`src/rtl/ils_decode_pkg.sv`:
```
// Shared decode types for the ILS instruction monitor: class encoding, opcodes and the
// pure decode function that turns a raw RV32I word into a field record.
package ils_decode_pkg;

  typedef enum logic [1:0] {
    CLS_ALUI    = 2'd0,
    CLS_LOAD    = 2'd1,
    CLS_STORE   = 2'd2,
    CLS_ILLEGAL = 2'd3
  } ils_class_e;

  localparam logic [6:0]  OPC_ALUI  = 7'b0010011;
  localparam logic [6:0]  OPC_LOAD  = 7'b0000011;
  localparam logic [6:0]  OPC_STORE = 7'b0100011;
  localparam logic [31:0] INSTR_NOP = 32'h0000_0013;

  typedef struct packed {
    ils_class_e  cls;
    logic [4:0]  rd;
    logic [4:0]  rs1;
    logic [4:0]  rs2;
    logic [2:0]  funct3;
    logic [31:0] imm;
    logic        is_nop;
  } ils_rec_t;

  function automatic ils_rec_t decode(input logic [31:0] instr);
    ils_rec_t   rec;
    logic [2:0] f3;
    logic [6:0] hi7;
    logic       legal;
    f3         = instr[14:12];
    hi7        = instr[31:25];
    rec.cls    = CLS_ILLEGAL;
    rec.rd     = instr[11:7];
    rec.rs1    = instr[19:15];
    rec.rs2    = instr[24:20];
    rec.funct3 = f3;
    rec.imm    = 32'h0;
    rec.is_nop = (instr == INSTR_NOP);
    legal      = 1'b0;
    case (instr[6:0])
      OPC_ALUI: begin
        // Shift-immediates reuse imm[11:5] as funct7; only the defined encodings are legal.
        case (f3)
          3'd1:    legal = (hi7 == 7'h00);
          3'd5:    legal = (hi7 == 7'h00) || (hi7 == 7'h20);
          default: legal = 1'b1;
        endcase
        if (legal) begin
          rec.cls = CLS_ALUI;
          rec.rs2 = 5'd0;
          rec.imm = {{20{instr[31]}}, instr[31:20]};
        end
      end
      OPC_LOAD: begin
        legal = (f3 == 3'd0) || (f3 == 3'd1) || (f3 == 3'd2) || (f3 == 3'd4) || (f3 == 3'd5);
        if (legal) begin
          rec.cls = CLS_LOAD;
          rec.rs2 = 5'd0;
          rec.imm = {{20{instr[31]}}, instr[31:20]};
        end
      end
      OPC_STORE: begin
        legal = (f3 == 3'd0) || (f3 == 3'd1) || (f3 == 3'd2);
        if (legal) begin
          rec.cls = CLS_STORE;
          rec.rd  = 5'd0;
          rec.imm = {{20{instr[31]}}, instr[31:25], instr[11:7]};
        end
      end
      default: legal = 1'b0;
    endcase
    return rec;
  endfunction

endpackage

```
`src/rtl/ils_skid_buf.sv`:
```
// Two-entry valid/ready buffer carrying decoded records at full throughput with a registered in_ready.
//  state | meaning
//  EMPTY | no record held, out_valid low
//  ONE   | head holds the oldest record
//  FULL  | head and tail both hold records, in_ready low
module ils_skid_buf
  import ils_decode_pkg::*;
(
  input  logic     clk,
  input  logic     reset_n,
  input  logic     in_valid,
  output logic     in_ready,
  input  ils_rec_t in_rec,
  output logic     out_valid,
  input  logic     out_ready,
  output ils_rec_t out_rec
);

  typedef enum logic [1:0] {
    EMPTY = 2'd0,
    ONE   = 2'd1,
    FULL  = 2'd2
  } buf_state_e;

  buf_state_e state, state_nxt;
  ils_rec_t   head_q, tail_q;
  logic       in_ready_q;
  logic       accept, retire;
  logic       load_head, head_from_tail, load_tail;

  assign in_ready  = in_ready_q;
  assign out_valid = (state != EMPTY);
  assign out_rec   = head_q;
  assign accept    = in_valid && in_ready_q;
  assign retire    = out_valid && out_ready;

  always_ff @(posedge clk or negedge reset_n) begin
    if (!reset_n) begin
      state      <= EMPTY;
      in_ready_q <= 1'b0;
    end else begin
      state      <= state_nxt;
      in_ready_q <= (state_nxt != FULL);
    end
  end

  always_comb begin
    state_nxt      = state;
    load_head      = 1'b0;
    head_from_tail = 1'b0;
    load_tail      = 1'b0;
    case (state)
      EMPTY: begin
        if (accept) begin
          state_nxt = ONE;
          load_head = 1'b1;
        end
      end
      ONE: begin
        if (accept && retire) begin
          load_head = 1'b1;
        end else if (accept) begin
          load_tail = 1'b1;
          state_nxt = FULL;
        end else if (retire) begin
          state_nxt = EMPTY;
        end
      end
      FULL: begin
        if (retire) begin
          load_head      = 1'b1;
          head_from_tail = 1'b1;
          if (accept) load_tail = 1'b1;
          else        state_nxt = ONE;
        end
      end
      default: state_nxt = EMPTY;
    endcase
  end

  always_ff @(posedge clk or negedge reset_n) begin
    if (!reset_n) begin
      head_q <= '0;
      tail_q <= '0;
    end else begin
      if (load_head) head_q <= head_from_tail ? tail_q : in_rec;
      if (load_tail) tail_q <= in_rec;
    end
  end

endmodule

```
`src/rtl/ils_instr_decoder.sv`:
```
// ILS decode/retire monitor: decodes each accepted word, buffers it through a 2-entry skid
// buffer and keeps saturating per-class retire counters.
module ils_instr_decoder
  import ils_decode_pkg::*;
#(
  parameter int CNT_W = 16
) (
  input  logic             clk,
  input  logic             reset_n,
  input  logic             in_valid,
  output logic             in_ready,
  input  logic [31:0]      in_instr,
  output logic             out_valid,
  input  logic             out_ready,
  output logic [1:0]       out_class,
  output logic [4:0]       out_rd,
  output logic [4:0]       out_rs1,
  output logic [4:0]       out_rs2,
  output logic [2:0]       out_funct3,
  output logic [31:0]      out_imm,
  output logic             out_is_nop,
  input  logic             cnt_clear,
  output logic [CNT_W-1:0] cnt_alui,
  output logic [CNT_W-1:0] cnt_load,
  output logic [CNT_W-1:0] cnt_store,
  output logic [CNT_W-1:0] cnt_illegal,
  output logic [CNT_W-1:0] cnt_nop
);

  localparam logic [CNT_W-1:0] CNT_ONE = CNT_W'(1);

  ils_rec_t in_rec, out_rec;
  logic     retire;

  assign in_rec = decode(in_instr);

  ils_skid_buf u_skid (
    .clk       (clk),
    .reset_n   (reset_n),
    .in_valid  (in_valid),
    .in_ready  (in_ready),
    .in_rec    (in_rec),
    .out_valid (out_valid),
    .out_ready (out_ready),
    .out_rec   (out_rec)
  );

  assign out_class  = out_rec.cls;
  assign out_rd     = out_rec.rd;
  assign out_rs1    = out_rec.rs1;
  assign out_rs2    = out_rec.rs2;
  assign out_funct3 = out_rec.funct3;
  assign out_imm    = out_rec.imm;
  assign out_is_nop = out_rec.is_nop;

  assign retire = out_valid && out_ready;

  // Clear wins, but a retire in the same cycle is still counted.
  function automatic logic [CNT_W-1:0] cnt_next(input logic [CNT_W-1:0] cur, input logic hit,
                                                input logic clr);
    if (clr)               return hit ? CNT_ONE : '0;
    if (hit && !(&cur))    return cur + CNT_ONE;
    return cur;
  endfunction

  always_ff @(posedge clk or negedge reset_n) begin
    if (!reset_n) begin
      cnt_alui    <= '0;
      cnt_load    <= '0;
      cnt_store   <= '0;
      cnt_illegal <= '0;
      cnt_nop     <= '0;
    end else begin
      cnt_alui    <= cnt_next(cnt_alui,    retire && (out_rec.cls == CLS_ALUI),    cnt_clear);
      cnt_load    <= cnt_next(cnt_load,    retire && (out_rec.cls == CLS_LOAD),    cnt_clear);
      cnt_store   <= cnt_next(cnt_store,   retire && (out_rec.cls == CLS_STORE),   cnt_clear);
      cnt_illegal <= cnt_next(cnt_illegal, retire && (out_rec.cls == CLS_ILLEGAL), cnt_clear);
      cnt_nop     <= cnt_next(cnt_nop,
                              retire && (out_rec.cls == CLS_ALUI) && out_rec.is_nop, cnt_clear);
    end
  end

endmodule

```
`config.mk`:
```
export PLATFORM = ihp-sg13g2
export DESIGN_NAME = ils_instr_decoder
export DESIGN_NICKNAME = d
export VERILOG_FILES = /design/src/rtl/ils_decode_pkg.sv /design/src/rtl/ils_skid_buf.sv /design/src/rtl/ils_instr_decoder.sv
export SDC_FILE = /design/constraint.sdc
export NUM_CORES = 1
export LEC_CHECK = 0
export ABC_AREA = 1
export BUFFER_PORTS_ARGS = -buffer_cell sg13g2_buf_2
export CORE_UTILIZATION = 53
export DETAILED_ROUTE_END_ITERATION = 7
export PLACE_DENSITY = 0.79
export SKIP_LAST_GASP = 1
export SYNTH_ARGS = -nofsm -noshare
export SYNTH_HDL_FRONTEND = slang
export SYNTH_HIERARCHICAL = 1
export SYNTH_SLANG_ARGS = --single-unit
export TNS_END_PERCENT = 20
```
`constraint.sdc`:
```
create_clock -name clk -period 2.4 [get_ports clk]
set_input_delay 0.48 -clock clk [delete_from_list [all_inputs] [get_ports clk]]
set_output_delay 0.48 -clock clk [all_outputs]
set_load 0.03 [all_outputs]
```
==> results_dict.tcl, run 1 <==
set metrics [dict create \
    ys_ff_latch 189 \
    layout_commonest_cell "nand2_1" \
    cpMaxStageDelayCell "nand4_1" \
    holdWs_ns 0.287 \
    final_cell_mix "nand2_1 (422), nand3_1 (259), dfrbpq_1 (189), buf_2 (176), buf_1 (170)" \
    numCtsBuffers 49 \
    fp.dieW_um 225 \
    netlist.area_leader.share_pct 48.5 \
    busiest_layer "Metal2" \
    cp.required_ns 2.66 \
    crit_chain "nand2_2 -> nor3_2 -> nand4_1 -> nor3_2 -> nand4_1 -> nor3_2 -> nand3_1 -> buf_1 -> buf_1 -> a21oi_1 -> nand2_1 -> nand2_1" \
    avgViaCountPerCell 6.11 \
    clkLatencyLatePin_ns 0.37 \
    slew_viol_final 0 \
    fin_tns_setup_ns 0 \
    maxCapViolCount 0 \
    firstDrtPassIters 4 \
    fmax_ghz 0.445 \
    antenna_left 0 \
    place.gp.congestion 0.547 \
    drtIter0Drc 651 \
    yosys.area.top_type "dfrbpq_1" \
    tap_cells 0 \
    cts_resized 0 \
    track_usage_pct 10.4 \
    postCtsSetupRepairBufs 0 \
    cp_common_cell "nor3_2" \
    drc 0 \
    critPathArrivalTime_ns 2.51 \
    routed_wl_um 40200 \
    htreeDepth 5 \
    use_metal3_pct 16.1 \
    netlist_area_um2 19100 \
    worstSetupPathType "reg -> reg" \
    tightest_slew_ns 0.491 \
    drv_fanout 1 \
    root_buffer "buf_8" \
    synth_seq_area_share_pct 48.5 \
    postSynthCellCount 1300 \
    start_kind "flip-flop" \
    worstHoldEndpoint "u_skid/tail_q[12]$_DFFE_PN0P_" \
    fillers 1770 \
    fin_util_pct 63.8 \
    clk_pin_slew_ns 0.03 \
    leakage_nw 927 \
    wl_per_cell_um 25.0 \
    vias 9835 \
    core-area_um2 35100 \
    cts_tree "built" \
    post-dp-hpwl_um 30800 \
    synth_cell_types 24 \
    cp-end-kind "flip-flop" \
    synth_area_leaders "dfrbpq_1 (48%), nand2_1 (16%), nand3_1 (12%), nand4_1 (4.4%), buf_8 (2.6%)" \
    num_antenna_cells 0 \
    worst-path-buf-inv 2 \
    io-pin-count 172 \
    io_buffers 171 \
    drive_above_1_share_pct 16.2 \
    pre_cts_ws_ns 0.160 \
    critPathMaxStageDelay_ns 0.27 \
    ys_warn_count 4 \
    area_growth_pct 17.3 \
    num_rows 49 \
    nNetsFinal 1645 \
    layoutNonFillerInstCount 1609 \
    critPathLaunch "cnt_alui[0]$_DFFE_PN0P_" \
    r2r_start "cnt_alui[0]$_DFFE_PN0P_" \
    place_inst 1553 \
    finalCritPeriodShare_pct 93.7 \
    placed_cell_area_um2 20900 \
    cpLargestDelayFamily "simple AND/OR/NAND/NOR gates" \
    cts_sinks 189 \
    rsz0062_at_grt "true" \
    syn_nets 1337 \
    cp.depth 12 \
    min_path_cells 2 \
    power_density_nw_per_um2 416 \
    critPathMaxFanout 8 \
    holdCritStartpoint "u_skid/tail_q[12]$_DFFE_PN0P_" \
    reg2reg_to "cnt_alui[0]$_DFFE_PN0P_" \
    ir_drop_mv 6.49 \
    overflow 0 \
    use_metal2_pct 26.4 \
    grt_pass1_vias 9690 \
    antenna_found_initial 0 \
    r2r_cells 12 \
    fin_crit_ns 2.25 \
    final_area_um2 22400 \
    hold_path_class "reg -> reg" \
    reg2reg_slack_ns 0.15 \
    start_util_pct 54.4 \
    grt_max_degree 17 \
    status "complete, but fails checks" \
    syn_avg_cell_area_um2 14.7 \
    violations "max-fanout violations" \
    slew_headroom_pct 80.4 \
    timing.final.hold_violations 0 \
    grt_pass1_wl_um 63400 \
    dieArea_um2 50600 \
    setup_viol 0 \
    fin_skew_ns 0.00671 \
    cts_buffer_depth 3 \
    use_metal4_pct 0.104 \
    setup_slack_ns 0.150 \
    ctsHoldBuffers 0 \
    dieHeight_um 225 \
    totalPowerFinal_mw 9.33 \
]
-- area by class of cell --
cell class | instances | area [um2] | area share [%]
repair buffers | 349 | 2880 | 12.9
multi-input cells | 950 | 8370 | 37.4
inverters | 69 | 379 | 1.69
clock buffers | 49 | 1500 | 6.71
clock inverters | 3 | 16.3 | 0.0729
flip-flops and latches | 189 | 9260 | 41.3
-- how the worst max path moves through the flow --
stage,end,slack [ns]
after CTS,cnt_alui[0]$_DFFE_PN0P_,0.16
after detailed placement,u_skid/out_rec[17]$_DFFE_PN0P_,0.16
final,cnt_alui[0]$_DFFE_PN0P_,0.15
after floorplan,u_skid/out_rec[12]$_DFFE_PN0P_,0.29
after global routing,cnt_nop[5]$_DFFE_PN0P_,-0.04
after global placement,u_skid/out_rec[18]$_DFFE_PN0P_,0.26
-- cell families after synthesis --
family | share of synthesized area, %
XOR/XNOR | 3.42
flip-flops | 48.5
AND/OR/NAND/NOR | 38.3
AO/OA/AOI/OAI | 2.05
buffers and inverters | 7.76
-- per-layer routing --
metal	share of wire [%]	routed length [um]	vias to the layer above
Metal1	-	-	5083
Metal2	52	20900	4448
Metal3	44	17600	302
Metal4	4.2	1690	2
Metal5	0.045	18	-
-- state kept, by name, summed over array words and instances (netlist names) --
signal and count:
cnt_illegal 16, u_skid/tail_q 53, u_skid/out_rec 53, u_skid/in_ready 1, cnt_load 16, cnt_nop 16
u_skid/state 2, cnt_alui 16, cnt_store 16
-- worst reg2reg max path: stages, from the launching register on --
cell and delay, ns:
dfrbpq_1 0.24, nand2_2 0.10, nor3_2 0.17, nand4_1 0.27
nor3_2 0.21, nand4_1 0.25, nor3_2 0.19, nand3_1 0.16
buf_1 0.18, buf_1 0.17, a21oi_1 0.09, nand2_1 0.06
nand2_1 0.03
-- where the power goes --
group / switching [mW] / internal, mW
clock: 0.965 / 1.98
sequential: 0.156 / 4.79
combinational: 1.00 / 0.428
total: 2.13 / 7.20
-- synthesized netlist by cell type --
library cell and n:
nor4_1 8, nor2b_1 35, inv_2 2, and2_1 2, nand2b_1 2, nor4_2 2, nand3_1 259, buf_8 21
o21ai_1 16, a22oi_1 1, xnor2_1 25, inv_1 67, nand2_1 422, nand4_1 77, buf_1 38, nor3_1 3
nand2_2 13, buf_2 27, xor2_1 20, dfrbpq_1 189, buf_4 6, nor2_1 24, nor3_2 15, a21oi_1 26
Note: power is estimated with default switching activity, not from simulation.
==> run 2: changes to the inputs <==
--- a/config.mk
+++ b/config.mk
@@ -7,9 +7,9 @@
 export LEC_CHECK = 0
 export ABC_AREA = 1
 export BUFFER_PORTS_ARGS = -buffer_cell sg13g2_buf_2
-export CORE_UTILIZATION = 53
+export CORE_UTILIZATION = 58
 export DETAILED_ROUTE_END_ITERATION = 7
-export PLACE_DENSITY = 0.79
+export PLACE_DENSITY = 0.82
 export SKIP_LAST_GASP = 1
 export SYNTH_ARGS = -nofsm -noshare
 export SYNTH_HDL_FRONTEND = slang
==> constraint.sdc (replaced) <==
create_clock -name clk -period 2.3 [get_ports clk]
set_input_delay 0.46 -clock clk [delete_from_list [all_inputs] [get_ports clk]]
set_output_delay 0.46 -clock clk [all_outputs]
set_load 0.03 [all_outputs]
==> results_dict.tcl, run 2 (synthesized netlist as in run 1, its figures left out) <==
set metrics [dict create \
    status "complete, but fails checks" \
    violations "max-fanout violations" \
    start_kind "flip-flop" \
    cp.required_ns 2.55 \
    setup_slack_ns 0.169 \
    vias 9776 \
    setup_viol 0 \
    wl_per_cell_um 23.9 \
    io_buffers 171 \
    drv_fanout 1 \
    drtIter0Drc 530 \
    grt_pass1_vias 9627 \
    timing.final.hold_violations 0 \
    clkLatencyLatePin_ns 0.37 \
    post-dp-hpwl_um 29600 \
    worstSetupPathType "reg -> reg" \
    firstDrtPassIters 4 \
    tightest_slew_ns 0.292 \
    place_inst 1560 \
    fmax_ghz 0.469 \
    holdCritStartpoint "u_skid/tail_q[0]$_DFFE_PN0P_" \
    num_rows 47 \
    rsz0062_at_grt "true" \
    totalPowerFinal_mw 9.73 \
    dieHeight_um 217 \
    numCtsBuffers 49 \
    placed_cell_area_um2 20900 \
    drc 0 \
    slew_viol_final 0 \
    root_buffer "buf_8" \
    busiest_layer "Metal2" \
    cpLargestDelayFamily "simple AND/OR/NAND/NOR gates" \
    avgViaCountPerCell 6.05 \
    cp-end-kind "flip-flop" \
    use_metal3_pct 16.4 \
    r2r_cells 13 \
    htreeDepth 5 \
    fin_tns_setup_ns 0 \
    overflow 0 \
    fin_crit_ns 2.13 \
    r2r_start "cnt_illegal[0]$_DFFE_PN0P_" \
    grt_pass1_wl_um 61600 \
    cts_tree "built" \
    drive_above_1_share_pct 16.3 \
    reg2reg_slack_ns 0.17 \
    leakage_nw 740 \
    cpMaxStageDelayCell "dfrbpq_1" \
    track_usage_pct 10.8 \
    finalCritPeriodShare_pct 92.6 \
    maxCapViolCount 0 \
    antenna_found_initial 0 \
    fp.dieW_um 217 \
    core-area_um2 32100 \
    final_area_um2 22500 \
    critPathArrivalTime_ns 2.38 \
    io-pin-count 172 \
    ctsHoldBuffers 0 \
    cts_buffer_depth 3 \
    cts_sinks 189 \
    postCtsSetupRepairBufs 0 \
    start_util_pct 59.4 \
    worstHoldEndpoint "u_skid/tail_q[0]$_DFFE_PN0P_" \
    use_metal4_pct 0.168 \
    fin_skew_ns 0.00492 \
    power_density_nw_per_um2 433 \
    min_path_cells 2 \
    cts_resized 0 \
    crit_chain "nand2_2 -> nor3_2 -> nand4_1 -> buf_2 -> nor3_2 -> nand4_1 -> nor3_2 -> nand3_1 -> buf_1 -> buf_1 -> a21oi_1 -> nand2_1 -> nand2_1" \
    pre_cts_ws_ns 0.126 \
    reg2reg_to "cnt_illegal[0]$_DFFE_PN0P_" \
    slew_headroom_pct 88.3 \
    final_cell_mix "nand2_1 (422), nand3_1 (259), dfrbpq_1 (189), buf_2 (180), buf_1 (176)" \
    cp.depth 13 \
    layoutNonFillerInstCount 1617 \
    tap_cells 0 \
    routed_wl_um 38700 \
    antenna_left 0 \
    use_metal2_pct 28.0 \
    nNetsFinal 1653 \
    cp_common_cell "nor3_2" \
    layout_commonest_cell "nand2_1" \
    num_antenna_cells 0 \
    dieArea_um2 46900 \
    ir_drop_mv 10.6 \
    hold_path_class "reg -> reg" \
    critPathMaxFanout 8 \
    grt_max_degree 17 \
    clk_pin_slew_ns 0.03 \
    fillers 1557 \
    place.gp.congestion 0.566 \
    area_growth_pct 17.6 \
    worst-path-buf-inv 3 \
    critPathMaxStageDelay_ns 0.25 \
]
run 2: report_power, final:
part           internal, mW  total, mW  switching, mW
Combinational         0.449       1.49           1.04
Sequential             5.00       5.16          0.160
Clock                  2.07       3.08           1.01
Total                  7.51       9.73           2.21
run 2: worst max-delay path by stage:
stage                               start                              to
6_report       cnt_illegal[0]$_DFFE_PN0P_      cnt_illegal[0]$_DFFE_PN0P_
5_1_grt        cnt_illegal[0]$_DFFE_PN0P_      cnt_illegal[0]$_DFFE_PN0P_
4_1_cts        cnt_illegal[0]$_DFFE_PN0P_      cnt_illegal[0]$_DFFE_PN0P_
3_5_place_dp                  in_instr[0]  u_skid/out_rec[16]$_DFFE_PN0P_
3_3_place_gp   cnt_illegal[0]$_DFFE_PN0P_      cnt_illegal[0]$_DFFE_PN0P_
2_1_floorplan                 in_instr[0]  u_skid/out_rec[12]$_DFFE_PN0P_
run 2: layout make-up:
class                      instances  area [um2]  area share [%]
inverter                          69         379            1.69
sequential                       189        9260            41.2
clock buffer                      49        1500            6.70
clock inverter                     3        16.3          0.0727
timing repair buffer             357        2930            13.1
multi-input combinational        950        8370            37.3
run 2: tightest hold or removal path: cells and delay by family (launching register included):
| family | cells | cell delay, ns |
|---|---|---|
| flops | 1 | 0.18 |
| simple gates | 2 | 0.08 |
run 2: stage by stage:
stage / hold slack, ns / utilization, %
floorplan: 0.265 / -
global placement: 0.275 / 65.0
detailed placement: 0.278 / 65.0
CTS: 0.267 / 69.8
global route: 0.270 / 69.9
finish: 0.285 / 69.9
run 2: routing by layer:
layer,routed length [um],part of all wire [%]
Metal2,20700,54
Metal3,16700,43
Metal4,1270,3.3
Metal5,0,0
==> run 3: changes to the inputs <==
--- a/config.mk
+++ b/config.mk
@@ -7,9 +7,10 @@
 export LEC_CHECK = 0
 export ABC_AREA = 1
 export BUFFER_PORTS_ARGS = -buffer_cell sg13g2_buf_2
+export CORE_MARGIN = 22
 export CORE_UTILIZATION = 58
 export DETAILED_ROUTE_END_ITERATION = 7
-export PLACE_DENSITY = 0.82
+export PLACE_DENSITY = 0.92
 export SKIP_LAST_GASP = 1
 export SYNTH_ARGS = -nofsm -noshare
 export SYNTH_HDL_FRONTEND = slang
==> results_dict.tcl, run 3 (synthesized netlist as in run 1, its figures left out) <==
set metrics [dict create \
    start_util_pct 59.4 \
    slew_headroom_pct 82.8 \
    r2r_start "cnt_store[0]$_DFFE_PN0P_" \
    post-dp-hpwl_um 31400 \
    place.gp.congestion 0.569 \
    cp.depth 11 \
    cpMaxStageDelayCell "dfrbpq_1" \
    reg2reg_to "cnt_store[7]$_DFFE_PN0P_" \
    p_sw_mw 2.23 \
    antenna_left 0 \
    switching_share_pct 22.9 \
    leakage_nw 753 \
    timing.final.hold_violations 0 \
    wl_per_cell_um 25.5 \
    crit_chain "nand2_2 -> nor3_2 -> nand4_1 -> nor3_2 -> nand4_1 -> nor3_2 -> nand3_1 -> buf_1 -> buf_1 -> nand4_1 -> nand2_1" \
    clkLatencyLatePin_ns 0.39 \
    final_cell_mix "nand2_1 (422), nand3_1 (259), dfrbpq_1 (189), buf_2 (182), buf_1 (178)" \
    antenna_found_initial 0 \
    start_kind "flip-flop" \
    routed_wl_um 41300 \
    drc 0 \
    grt_max_degree 17 \
    status "complete, but fails checks" \
    tap_cells 0 \
    clk_pin_slew_ns 0.03 \
    vias 10300 \
    p_comb_share_pct 15.6 \
    num_rows 47 \
    drv_fanout 1 \
    place_inst 1559 \
    ctsHoldBuffers 0 \
    drive_above_1_share_pct 16.3 \
    r2r_cells 11 \
    core-area_um2 32100 \
    grt_pass1_wl_um 65400 \
    root_buffer "buf_8" \
    hold_path_class "reg -> reg" \
    area_growth_pct 17.7 \
    dieArea_um2 50900 \
    overflow 0 \
    endpoint "cnt_store[7]$_DFFE_PN0P_" \
    fin_crit_ns 2.12 \
    critPathMaxFanout 8 \
    fin_tns_setup_ns 0 \
    finalCritPeriodShare_pct 92.1 \
    io_buffers 171 \
    setup_viol 0 \
    firstDrtPassIters 5 \
    fillers 1470 \
    ir_drop_mv 6.50 \
    violations "max-fanout violations" \
    critPathMaxStageDelay_ns 0.25 \
    critPathLaunch "cnt_store[0]$_DFFE_PN0P_" \
    worst-path-buf-inv 2 \
    num_antenna_cells 0 \
    slew_viol_final 0 \
    power_density_nw_per_um2 434 \
    avgViaCountPerCell 6.33 \
    multi_input_area_um2 8370 \
    cts_buffer_depth 3 \
    fmax_ghz 0.472 \
    nNetsFinal 1657 \
    pwr-share-clk_pct 31.5 \
    rsz0062_at_grt "true" \
    numCtsBuffers 49 \
    grt_pass1_vias 9739 \
    tightest_slew_ns 0.432 \
    worstSetupPathType "reg -> reg" \
    cpLargestDelayFamily "simple AND/OR/NAND/NOR gates" \
    cts_tree "built" \
    cp.required_ns 2.56 \
    track_usage_pct 10.7 \
    cts_sinks 189 \
    maxCapViolCount 0 \
    io-pin-count 172 \
    layout_commonest_cell "nand2_1" \
    layoutNonFillerInstCount 1621 \
    fin_skew_ns 0.0256 \
    drtIter0Drc 706 \
    critPathArrivalTime_ns 2.37 \
    dieHeight_um 226 \
    pwr-share-seq_pct 52.9 \
    reg2reg_slack_ns 0.18 \
    htreeDepth 5 \
    cp-end-kind "flip-flop" \
    fp.dieW_um 226 \
    p_int_mw 7.52 \
    seq_area_um2 9260 \
]
## run 3: changes by cell type in the layout (fill, tap and decap cells not counted), sizes merged
cell and change:
buf +4
## run 3: through the flow
step | util, % | total power [mW] | cell area [um2] | hold WS (ns) | setup WS, ns
floorplan | - | 6.28 | 19100 | 0.265 | 0.214
global placement | 65.0 | 6.63 | 20900 | 0.275 | 0.247
detailed placement | 65.0 | 6.69 | 20900 | 0.280 | 0.149
CTS | 69.7 | 9.78 | 22400 | 0.273 | 0.122
global route | 70.0 | 10.1 | 22500 | 0.283 | -0.0256
finish | 70.0 | 9.76 | 22500 | 0.288 | 0.182
## run 3: power by group through the flow
| stage | Sequential, mW | Combinational [mW] | Clock, mW |
|---|---|---|---|
| 2_1_floorplan | 5.34 | 0.941 | 0 |
| 3_3_place_gp | 5.18 | 1.46 | 0 |
| 3_5_place_dp | 5.19 | 1.50 | 0 |
| 4_1_cts | 5.16 | 1.52 | 3.10 |
| 5_1_grt | 5.19 | 1.68 | 3.25 |
| 6_report | 5.16 | 1.52 | 3.07 |
## run 3: cell type report
cell class | instances | share of cell area [%]
flip-flops and latches | 189 | 41.2
clock inverters | 3 | 0.0726
repair buffers | 361 | 13.2
inverters | 69 | 1.69
multi-input cells | 950 | 37.2
clock buffers | 49 | 6.69
## run 3: how the worst min path moves through the flow
stage          cells past startpoint  slack (ns)                            end                           from
6_report                           2        0.29   u_skid/tail_q[7]$_DFFE_PN0P_   u_skid/tail_q[7]$_DFFE_PN0P_
5_1_grt                            3        0.28  u_skid/tail_q[33]$_DFFE_PN0P_                   in_instr[12]
3_5_place_dp                       2        0.28   u_skid/tail_q[9]$_DFFE_PN0P_   u_skid/tail_q[9]$_DFFE_PN0P_
4_1_cts                            3        0.27  u_skid/tail_q[33]$_DFFE_PN0P_                   in_instr[12]
2_1_floorplan                      2        0.26  u_skid/tail_q[33]$_DFFE_PN0P_  u_skid/tail_q[33]$_DFFE_PN0P_
3_3_place_gp                       2        0.27  u_skid/tail_q[45]$_DFFE_PN0P_  u_skid/tail_q[45]$_DFFE_PN0P_
## run 3: worst reg2reg max path, stage delays in order, from the launching register on
cell and delay (ns):
dfrbpq_1 0.25, nand2_2 0.11, nor3_2 0.17, nand4_1 0.25, nor3_2 0.13, nand4_1 0.24, nor3_2 0.20, nand3_1 0.17
buf_1 0.17, buf_1 0.17, nand4_1 0.08, nand2_1 0.06
## run 3: metal layers
metal   wire (um)  share of wire [%]  track usage (%)
Metal2      21400                 52             28.2
Metal3      17100                 41             15.6
Metal5         42               0.10                0
Metal4       2720                6.6            0.580
## run 3: what timing repair did
| item | CTS | global route |
|---|---|---|
| resized for setup | 0 | 0 |
| setup buffers | 0 | 10 |
| setup endpoints to repair | 0 | 39 |
